## src/rtl/pc_fetch_ctrl.sv

```systemverilog
// pc_fetch_ctrl: program-counter / fetch sequencer on the consumer side of the
// branch lookup table. Drives the table index straight from the instruction
// field and samples the returned target in the same cycle. It steps the PC
// through IDLE/RUN/HALT and keeps a single-entry link register for call/return.
//
//   state  | meaning
//   -------+---------------------------------------------------------------
//   IDLE   | after reset; pc held at START_ADDR until start
//   RUN    | fetching; pc advances by halt/stall/ret/branch/increment
//   HALT   | halt seen; pc frozen at halt address, done high until start
module pc_fetch_ctrl #(
    parameter int PC_W       = 10,
    parameter int IDX_W      = 4,
    parameter int TGT_W      = 8,
    parameter int REL_BRANCH = 0,
    parameter int START_ADDR = 0
) (
    input  logic             clk,
    input  logic             reset,
    input  logic             start,
    input  logic             halt,
    input  logic             stall,
    input  logic             br_en,
    input  logic             br_cond,
    input  logic             br_link,
    input  logic             ret_en,
    input  logic [IDX_W-1:0] instr_idx,
    input  logic [TGT_W-1:0] branch_target,
    output logic [IDX_W-1:0] lut_index,
    output logic [PC_W-1:0]  pc,
    output logic             done,
    output logic             running
);

    typedef enum logic [1:0] {
        S_IDLE = 2'd0,
        S_RUN  = 2'd1,
        S_HALT = 2'd2
    } state_t;

    localparam logic [PC_W-1:0] START_PC = PC_W'(START_ADDR);

    state_t          state_q, state_nxt;
    logic [PC_W-1:0] pc_q, pc_nxt;
    logic [PC_W-1:0] link_q, link_nxt;
    logic [PC_W-1:0] pc_inc;
    logic [PC_W-1:0] tgt_zext;
    logic [PC_W-1:0] tgt_sext;
    logic [PC_W-1:0] br_pc;

    // The table answers combinationally, so the index is a straight pass-through.
    assign lut_index = instr_idx;
    assign pc        = pc_q;

    // All PC arithmetic wraps modulo 2**PC_W by truncation to PC_W bits.
    assign pc_inc   = pc_q + PC_W'(1);
    assign tgt_zext = {{(PC_W-TGT_W){1'b0}}, branch_target};
    assign tgt_sext = {{(PC_W-TGT_W){branch_target[TGT_W-1]}}, branch_target};
    assign br_pc    = (REL_BRANCH != 0) ? (pc_q + tgt_sext) : tgt_zext;

    // Next-state and next-PC selection; in RUN: halt > stall > ret > taken branch > increment.
    always_comb begin
        state_nxt = state_q;
        pc_nxt    = pc_q;
        link_nxt  = link_q;
        case (state_q)
            S_IDLE, S_HALT: begin
                if (start) begin
                    state_nxt = S_RUN;
                    pc_nxt    = START_PC;
                end
            end
            S_RUN: begin
                if (halt) begin
                    state_nxt = S_HALT;
                end else if (stall) begin
                    pc_nxt = pc_q;
                end else if (ret_en) begin
                    pc_nxt = link_q;
                end else if (br_en && br_cond) begin
                    pc_nxt = br_pc;
                    if (br_link) begin
                        link_nxt = pc_inc;
                    end
                end else begin
                    pc_nxt = pc_inc;
                end
            end
            default: begin
                state_nxt = S_IDLE;
                pc_nxt    = START_PC;
            end
        endcase
    end

    // State, PC, link and status flags; done/running decode the next state so they track state exactly.
    always_ff @(posedge clk) begin
        if (reset) begin
            state_q <= S_IDLE;
            pc_q    <= START_PC;
            link_q  <= '0;
            done    <= 1'b0;
            running <= 1'b0;
        end else begin
            state_q <= state_nxt;
            pc_q    <= pc_nxt;
            link_q  <= link_nxt;
            done    <= (state_nxt == S_HALT);
            running <= (state_nxt == S_RUN);
        end
    end

endmodule

```

## config.mk

```make
export PLATFORM = asap7
export DESIGN_NAME = pc_fetch_ctrl
export DESIGN_NICKNAME = d
export VERILOG_FILES = /design/src/rtl/pc_fetch_ctrl.sv
export SDC_FILE = /design/constraint.sdc
export NUM_CORES = 1
export LEC_CHECK = 0
export ABC_AREA = 1
export BUFFER_PORTS_ARGS = -buffer_cell BUFx4_ASAP7_75t_R
export CORE_AREA = 1.2 1.2 7.8 8
export CORNER = BC
export DETAILED_ROUTE_END_ITERATION = 8
export DIE_AREA = 0 0 9 9.2
export GPL_ROUTABILITY_DRIVEN = 0
export PLACE_DENSITY = 0.74
export SYNTH_ARGS = -nofsm -noshare
export SYNTH_HDL_FRONTEND = slang
export SYNTH_SLANG_ARGS = --single-unit
```

## constraint.sdc

```tcl
# times in ps, capacitances in fF
create_clock -name clk -period 300 [get_ports clk]
set_clock_uncertainty 15 [all_clocks]
set_input_delay 45 -clock clk [delete_from_list [all_inputs] [get_ports clk]]
set_output_delay 45 -clock clk [all_outputs]
set_load 2 [all_outputs]
```

==> reports/qor.yml, run 1 <==
outcome: "finished clean"
synthCells: 176
tns_ps: 0
vdd_drop_max_uv: 1740
cellLeakagePower_nw: 15.02
startpoint: "pc[0]"
synth_flop_cell: "DFFHQNx1"
hold_depth: 2
period_needed_ps: 198.9
layout.cells.most_common_list: "BUFx4 (28), AOI21x1 (25), NAND2x1 (22), DFFHQNx1 (22), AO21x1 (17)"
worst_ep_required_time_ps: 240
clk_latency_ps: 35
p_int_w: 0.0001416
port-buffer-count: 28
ys_ff_latch: 22
reg2reg_to: "pc[7]"
final_nets: 220
area_delta_synth_final_pct: 15.71
via_per_inst: 6.322
clk_pin_slew_ps: 26
crit_arrival_ps: 139
min_to: "pc[8]"
vias: 1549
syn_area_um2: 21.90
fin_util: 0.5985
place_hpwl_um: 347.9
worstSetupPathType: "reg -> out"
ctsLongestPathBuffers: 2
slew_headroom: 0.7273
cts_tree: "done"
cts_resized: 0
rsz0062_at_grt: "no"
r2r_setup_slack_ps: 107
die_w_um: 9
grt_pass1_vias: 1516
drive_above_1_share: 0.2995
ctsHoldBuffers: 0
p_sw_w: 0.00005723
tightest_slew_ps: 87.27
powerDensity_nw_per_um2: 7845
worstPathMaxFanout: 4
grt_pass1_wl_um: 686
grtUsageTotal: 0.06504
syn_nets: 197
postCtsSetupBuffers: 0
drt_first_pass_iters: 4
ioPinCount: 37
gr-total-overflow: 0
initial_core_util: 0.5172
cts_made_buffers: 3
rows: 24
power_frac_seq: 0.573
reg2regPathDepth: 7
dieArea_um2: 82.80
min_from: "reset"
final_common_cell: "BUFx4"
syn_area_per_cell_um2: 0.1244
min_path_type: "in -> reg"
finalCritPeriodShare: 0.6631
fillers: 220
final_antenna_net_count: 0
end_kind: "primary output"
htree_levels: 1
maxCapViolations: 0
drc: 0
clock.fmax_mhz: 5027
switching_share: 0.2879
wl_per_cell_um: 1.751
synth-warning-count: 1
r2r_start: "pc[0]"
grt_start_max_net_pins: 18
fp.dieH_um: 9.200
totalWireLength_um: 429
setup_viol: 0
n_antenna_cell: 0
ctsRootBufferMaster: "BUFx2"
cts.sinks: 22
cp-start-kind: "flop"
async_flop_share: 0
combPwrFrac: 0.190
ys_seq_area_frac: 0.2929
ys_types: 31
finalMaxSlewViolations: 0
power_frac_clock: 0.237
core_um2: 42.34
drt_iter0_drc: 13
finalHoldViolations: 0
## kinds of logic after synthesis
logic type      count (synthesis)  share of synthesized area
xor+xnor                        5                    0.03795
simple gates                   55                     0.2583
flops                          22                     0.2929
buf+inv                        34                     0.1065
compound gates                 60                     0.3043
## how the worst max path moves through the flow
stage,end,slack (ps),cells past startpoint
2_1_floorplan,pc[7],122,7
3_3_place_gp,link_q[5],86,8
3_5_place_dp,link_q[5],83,8
4_1_cts,pc[0],101,2
5_1_grt,pc[0],97,2
6_report,pc[0],101,2
## area by class of cell
type                    count  area, um2  area share
multi-input cells         120      13.15      0.5190
flip-flops and latches     22      6.415      0.2532
repair buffers             29      2.945      0.1162
well taps                  48      1.400     0.05524
inverters                  23      1.210     0.04776
clock buffers               3     0.2187    0.008631
## worst max-delay path, cell delays in order, from the launching register on
cell	delay, ps
DFFHQNx1	56
INVx1	23
BUFx4	24
## metal layers
metal	GRT usage	vias up	wire length, um
M1	-	611	-
M2	0.1407	820	159
M3	0.1313	93	212
M4	0.01672	25	35
M5	0.02610	0	21
M6	0	0	0
M7	0	-	0
## flip-flops by register name, summed over array words and instances (netlist names)
register  count
link_q       10
pc           10
state_q       2
## synthesized netlist by cell type, drive strengths merged, types with 2 or more instances
cell type / number / area (um2)
INV: 23 / 1.210
DFFHQN: 22 / 6.415
XOR2: 5 / 0.8311
AND2: 3 / 0.2624
AOI211: 2 / 0.3499
OAI21: 11 / 1.283
AO21: 17 / 1.487
NOR2: 17 / 1.720
NAND3: 4 / 0.7727
BUF: 11 / 1.123
OA211: 3 / 0.3499
NAND2: 23 / 2.070
AOI21: 25 / 2.916
AND3: 5 / 0.4811
## power groups by stage
stage,clock [W],sequential [W],combinational (W)
floorplan,0,0.000118,0.0000279
global placement,0,0.000118,0.0000374
detailed placement,0,0.000118,0.0000378
CTS,0.0000480,0.000114,0.0000379
global route,0.0000507,0.000114,0.0000393
finish,0.0000471,0.000114,0.0000378
## metrics by stage
stage / worst slack (ps) / area, um2 / cells / total power (W) / hold slack [ps]
2_1_floorplan: 122.2 / 21.90 / 176 / 0.0001461 / 20.05
3_3_place_gp: 85.63 / 25.12 / 242 / 0.0001557 / 21.08
3_5_place_dp: 82.75 / 25.12 / 242 / 0.0001561 / 21.91
4_1_cts: 101.0 / 25.34 / 245 / 0.0001997 / 15.02
5_1_grt: 97.21 / 25.34 / 245 / 0.0002039 / 13.74
6_report: 101.1 / 25.34 / 245 / 0.0001988 / 15.30
Power figures use the tool's default switching activity.
==> run 2: changes to the inputs <==
==> config.mk (replaced) <==
export PLATFORM = asap7
export DESIGN_NAME = pc_fetch_ctrl
export DESIGN_NICKNAME = d
export VERILOG_FILES = /design/src/rtl/pc_fetch_ctrl.sv
export SDC_FILE = /design/constraint.sdc
export NUM_CORES = 1
export LEC_CHECK = 0
export ABC_AREA = 0
export BUFFER_PORTS_ARGS = -buffer_cell BUFx4_ASAP7_75t_R
export CORE_AREA = 1.2 1.2 7.6 7.8
export CORNER = BC
export DETAILED_ROUTE_END_ITERATION = 8
export DIE_AREA = 0 0 8.8 9
export GPL_ROUTABILITY_DRIVEN = 0
export PLACE_DENSITY = 0.73
export SYNTH_ARGS = -nofsm -noshare
export SYNTH_HDL_FRONTEND = slang
export SYNTH_SLANG_ARGS = --single-unit
==> constraint.sdc (replaced) <==
# times in ps, capacitances in fF
create_clock -name clk -period 160 [get_ports clk]
set_clock_uncertainty 15 [all_clocks]
set_input_delay 24 -clock clk [delete_from_list [all_inputs] [get_ports clk]]
set_output_delay 24 -clock clk [all_outputs]
set_load 2 [all_outputs]
==> reports/qor.yml, run 2 <==
r2r_setup_slack_ps: -31  # -139 ps
layout.cells.most_common_list: "BUFx3 (32), DFFHQNx1 (22), BUFx4 (20)"
place_hpwl_um: 325.4  # -6.5%
reg2reg_to: "pc[8]"
htree_levels: 1  # unchanged
cts_made_buffers: 3  # unchanged
syn_nets: 181  # -8.1%
core_um2: 39.23  # -7.3%
finalMaxSlewViolations: 0  # unchanged
drc: 0  # unchanged
final_common_cell: "BUFx3"
violations: "negative setup slack"
r2r_start: "pc[1]"
min_from: "start"
ys_types: 29  # -6.5%
finalHoldViolations: 0  # unchanged
ys_ff_latch: 22  # unchanged
fin_util: 0.6878  # +0.08936
grt_start_max_net_pins: 20  # +2
worstPathMaxFanout: 4  # unchanged
tightest_slew_ps: 37.41  # -49.86 ps
regArea_um2: 6.415  # unchanged
fin_total_pwr_w: 0.0004004  # +100%
finalCritPeriodShare: 1.196
gr-total-overflow: 0  # unchanged
use_m3: 0.1486  # +0.01733
powerDensity_nw_per_um2: 14840  # +89%
rows: 23  # -4.2%
vdd_drop_max_uv: 5270  # +200%
setup_viol: 21  # +21
grt-busiest-layer: "M2"
yosys-top-cells-area: "DFFHQNx1 (34%), NAND2x1 (6.0%), INVx1 (5.8%)"
clock.fmax_mhz: 5224
grt_pass1_vias: 1619  # +6.8%
drt_first_pass_iters: 3  # -1
ys_seq_area_frac: 0.3379  # +0.04500
cellLeakagePower_nw: 20.98  # +40%
initial_core_util: 0.4838  # -0.03339
cp-start-kind: "flop"
slew_headroom: 0.8831  # +0.1558
synth_top_cell_by_area: "DFFHQNx1"
clk_latency_ps: 35  # about the same
syn_area_um2: 18.98  # -13%
worst_ep_required_time_ps: 173  # -67 ps
synthCells: 160  # -9.1%
clk_pin_slew_ps: 28  # +2 ps
ctsRootBufferMaster: "BUFx2"
worstSetupPathType: "reg -> reg"
fillers: 226  # +2.7%
grt_pass1_wl_um: 727  # +6.0%
fp.dieH_um: 9  # -2.2%
ctsLongestPathBuffers: 2  # unchanged
reg2regPathDepth: 5  # -2
syn_area_per_cell_um2: 0.1186  # -4.6%
synth_flop_cell: "DFFHQNx1"
yosys.area.top_type_share: 0.3379  # +0.04500
synth-warning-count: 1  # unchanged
min_to: "state_q[0]"
multi_input_area_um2: 10.67  # -19%
area_delta_synth_final_pct: 42.17
vias: 1687  # +8.9%
min_path_type: "in -> reg"
die_w_um: 8.800  # -2.2%
ioPinCount: 37  # unchanged
period_needed_ps: 191.4
via_per_inst: 6.318  # about the same
end_kind: "flop"
n_antenna_cell: 0  # unchanged
setup_ws_ps: -31.43  # -132.5 ps
hold_depth: 3  # +1
drt_iter0_drc: 14  # +1
dieArea_um2: 79.20  # -4.3%
final_nets: 243  # +10%
totalWireLength_um: 454  # +5.8%
cts_tree: "done"
port-buffer-count: 28  # unchanged
crit_arrival_ps: 205  # +66 ps
m2_usage: 0.1517  # +0.01102
final_antenna_net_count: 0  # unchanged
cts.sinks: 22  # unchanged
grtUsageTotal: 0.07163  # +0.006587
synth_common_cells: "INVx1 (25), DFFHQNx1 (22), NAND2x1 (13)"
maxCapViolations: 0  # unchanged
drive_above_1_share: 0.5430  # +0.2435
rsz0062_at_grt: "yes"
wl_per_cell_um: 1.700  # -2.9%
grt_use_m4: 0.02847  # +0.01175
async_flop_share: 0  # unchanged
synth_most_common_cell: "INVx1"
outcome: "finished, violations left"
-- run 2: cell types whose count changed after synthesis, moves of 4 or more --
cell,delta
INVx2,-4
NOR2x1,-10
AOI21x1,-23
NOR2x2,-4
OA21x2,+6
OA211x2,+6
INVx1,+10
OR3x1,+5
OAI21x1,-8
AO21x1,-7
AND2x2,+6
AO32x1,+7
NAND2x1,-9
AND3x1,+6
-- run 2: timing repair --
item	in CTS	in global routing
resized for setup	17	13
hold buffers	2	0
setup buffers	14	7
endpoints found under the hold margin	2	0
pin swaps	10	10
endpoints found under the setup margin	25	30
cloned	1	0
-- run 2: how the worst max path moves through the flow --
stage / slack (ps) / from / to
after floorplan: -50 / pc[1] / pc[8]
after global placement: -35 / pc[2] / pc[9]
after detailed placement: -37 / pc[2] / pc[8]
after CTS: -30 / pc[2] / pc[8]
after global routing: -35 / state_q[1] / link_q[5]
final: -31 / pc[1] / pc[8]
-- run 2: logic make-up after synthesis --
| group | synth area share |
|---|---|
| AND/OR/NAND/NOR | 0.2588 |
| AO/OA/AOI/OAI | 0.2381 |
| buffers and inverters | 0.1121 |
| flip-flops | 0.3379 |
| XOR/XNOR | 0.05300 |
-- run 2: layout make-up --
class,count,area share
Sequential cell,22,0.2377
Clock buffer,4,0.01243
Tap cell,46,0.04970
Inverter,26,0.04970
Multi-Input combinational cell,101,0.3955
Timing Repair Buffer,68,0.2550
-- run 2: routing by layer --
| metal | routed length (um) | up-vias |
|---|---|---|
| M7 | 0 | - |
| M6 | 0 | 0 |
| M5 | 11 | 2 |
| M4 | 48 | 17 |
| M3 | 227 | 104 |
| M2 | 168 | 890 |
| M1 | - | 674 |
-- run 2: report_power, final --
| group | total, W | switching, W | internal, W |
|---|---|---|---|
| Clock | 0.000107 | 0.0000664 | 0.0000407 |
| Combinational | 0.0000832 | 0.0000355 | 0.0000477 |
| Sequential | 0.000210 | 0.00000168 | 0.000208 |
-- run 2: worst max-delay path, cell delays in order (launching register included) --
cell and delay, ps:
DFFHQNx1 42, OR4x2 37, OR5x1 38, XNOR2x1 13
AO221x1 19, AND3x2 20
-- run 2: stage by stage --
step                instance area, um2  setup slack [ps]  TNS [ps]  hold WS (ps)  std cells
global route                     26.99            -34.93    -529.1        0.6352        267
detailed placement               24.42            -37.31    -526.9         23.66        245
floorplan                        19.20            -50.26    -604.2         3.734        160
global placement                 24.42            -35.19    -509.0         23.11        245
CTS                              26.33            -29.59    -415.6         1.831        263
finish                           26.99            -31.43    -433.9         2.249        267
==> run 3: changes to the inputs <==
--- a/config.mk
+++ b/config.mk
@@ -7,12 +7,14 @@
 export LEC_CHECK = 0
 export ABC_AREA = 0
 export BUFFER_PORTS_ARGS = -buffer_cell BUFx4_ASAP7_75t_R
-export CORE_AREA = 1.2 1.2 7.6 7.8
+export CELL_PAD_IN_SITES_DETAIL_PLACEMENT = 0
+export CELL_PAD_IN_SITES_GLOBAL_PLACEMENT = 1
+export CORE_AREA = 1.2 1.2 8.5 8.7
 export CORNER = BC
 export DETAILED_ROUTE_END_ITERATION = 8
-export DIE_AREA = 0 0 8.8 9
+export DIE_AREA = 0 0 9.7 9.9
 export GPL_ROUTABILITY_DRIVEN = 0
-export PLACE_DENSITY = 0.73
+export PLACE_DENSITY = 0.74
 export SYNTH_ARGS = -nofsm -noshare
 export SYNTH_HDL_FRONTEND = slang
 export SYNTH_SLANG_ARGS = --single-unit
==> reports/qor.yml, run 3 (synthesis results as in run 2) <==
drt_first_pass_iters: 4  # +1
final_nets: 243  # unchanged
worst_ep_required_time_ps: 174  # about the same
area_delta_synth_final_pct: 44.62
wl_m4_um: 47  # -2.1%
dieArea_um2: 96.03  # +21%
grt_start_max_net_pins: 20  # unchanged
fp.dieH_um: 9.900  # +10%
cts.sinks: 22  # unchanged
highest_layer: "M5"
clk_latency_ps: 36  # about the same
finalHoldViolations: 0  # unchanged
setup_viol: 23  # +9.5%
whs_ps: 1.719  # -0.5294 ps
min_path_type: "in -> reg"
port-buffer-count: 28  # unchanged
ctsLongestPathBuffers: 2  # unchanged
grt_pass1_vias: 1645  # +1.6%
tightest_slew_ps: 41.00  # +3.596 ps
rows: 27  # +17%
die_w_um: 9.700  # +10%
vdd_drop_max_uv: 3506  # -33%
gr-total-overflow: 0  # unchanged
pre_cts_ws_ps: -38.20  # -0.8883 ps
drt_iter0_drc: 16  # +2
final_antenna_net_count: 0  # unchanged
end_kind: "flop"
setup_ws_ps: -31.19  # +0.2416 ps
htree_levels: 1  # unchanged
fin_util: 0.5205  # -0.1674
maxCapViolations: 0  # unchanged
drc: 0  # unchanged
cts_made_buffers: 3  # unchanged
grtUsageTotal: 0.05872  # -0.01290
rsz0062_at_grt: "yes"
core_um2: 52.75  # +34%
layout.cells.most_common_list: "BUFx3 (28), DFFHQNx1 (22), BUFx4 (21)"
hold_depth: 3  # unchanged
n_antenna_cell: 0  # unchanged
slew_headroom: 0.8719  # -0.01124
route.layer.m2.wl_um: 187  # +11%
wl_per_cell_um: 1.691  # -0.56%
violations: "negative setup slack"
crit_arrival_ps: 205  # about the same
powerDensity_nw_per_um2: 14580  # -1.8%
finalCritPeriodShare: 1.195  # -0.001510
totalWireLength_um: 465  # +2.4%
ioPinCount: 37  # unchanged
cellLeakagePower_nw: 21.36  # +1.8%
period_needed_ps: 191.2  # -0.2416 ps
via_per_inst: 6.211  # -1.7%
cts_tree: "done"
drive_above_1_share: 0.5430  # unchanged
worstSetupPathType: "reg -> reg"
finalMaxSlewViolations: 0  # unchanged
clk_pin_slew_ps: 29  # about the same
vias: 1708  # +1.2%
initial_core_util: 0.3599  # -0.1240
wl_m3_um: 216  # -4.8%
ctsRootBufferMaster: "BUFx2"
final_common_cell: "BUFx3"
worstPathMaxFanout: 4  # unchanged
grt_pass1_wl_um: 751  # +3.3%
clock.fmax_mhz: 5230  # +0.13%
cp-start-kind: "flop"
place_hpwl_um: 350.8  # +7.8%
outcome: "finished, violations left"
reg2regPathDepth: 5  # unchanged
run 3: routing by layer:
metal | global-route usage | up-vias
M7 | 0 | -
M6 | 0 | 0
M5 | 0.01483 | 0
M4 | 0.02508 | 24
M3 | 0.1157 | 96
M2 | 0.1289 | 917
M1 | - | 671
run 3: where the power goes:
| part | switching [W] | internal (W) |
|---|---|---|
| clock network | 0.0000666 | 0.0000407 |
| logic | 0.0000353 | 0.0000478 |
| registers | 0.00000133 | 0.000208 |
| total | 0.000103 | 0.000297 |
run 3: worst paths after layout:
path,start,endpoint,slack (ps)
max,pc[1],pc[9],-31
min,start,state_q[0],2
min reg2reg,link_q[5],link_q[5],35
max reg2reg,pc[1],pc[9],-31
run 3: cell type report:
cell class | count | area [um2]
Tap cell | 54 | 1.575
Inverter | 26 | 1.341
Clock buffer | 4 | 0.3353
Fill cell | 289 | 25.30
Timing Repair Buffer | 69 | 7.203
Multi-Input combinational cell | 100 | 10.59
Sequential cell | 22 | 6.415
run 3: timing repair:
action | 4_1_cts | 5_1_grt
setup buffers | 10 | 8
gates cloned | 1 | 0
resized for setup | 18 | 15
hold buffers | 2 | 0
endpoints found under the hold margin | 2 | 0
setup endpoints to repair | 26 | 31
pin swaps | 23 | 16
run 3: through the flow:
step	cell area, um2	cells	setup TNS, ps	power, W
floorplan	19.20	160	-604.2	0.0002611
global placement	24.80	254	-467.9	0.0002905
detailed placement	24.80	254	-490.1	0.0002909
CTS	26.45	269	-437.2	0.0004001
global route	27.45	275	-569.4	0.0004097
finish	27.45	275	-471.1	0.0004002
run 3: critical path: stages, from the launching register on:
cell and delay [ps]:
DFFHQNx1 42, OR4x2 36, OR5x1 38, OAI21x1 14, AND4x1 23, OA21x2 16
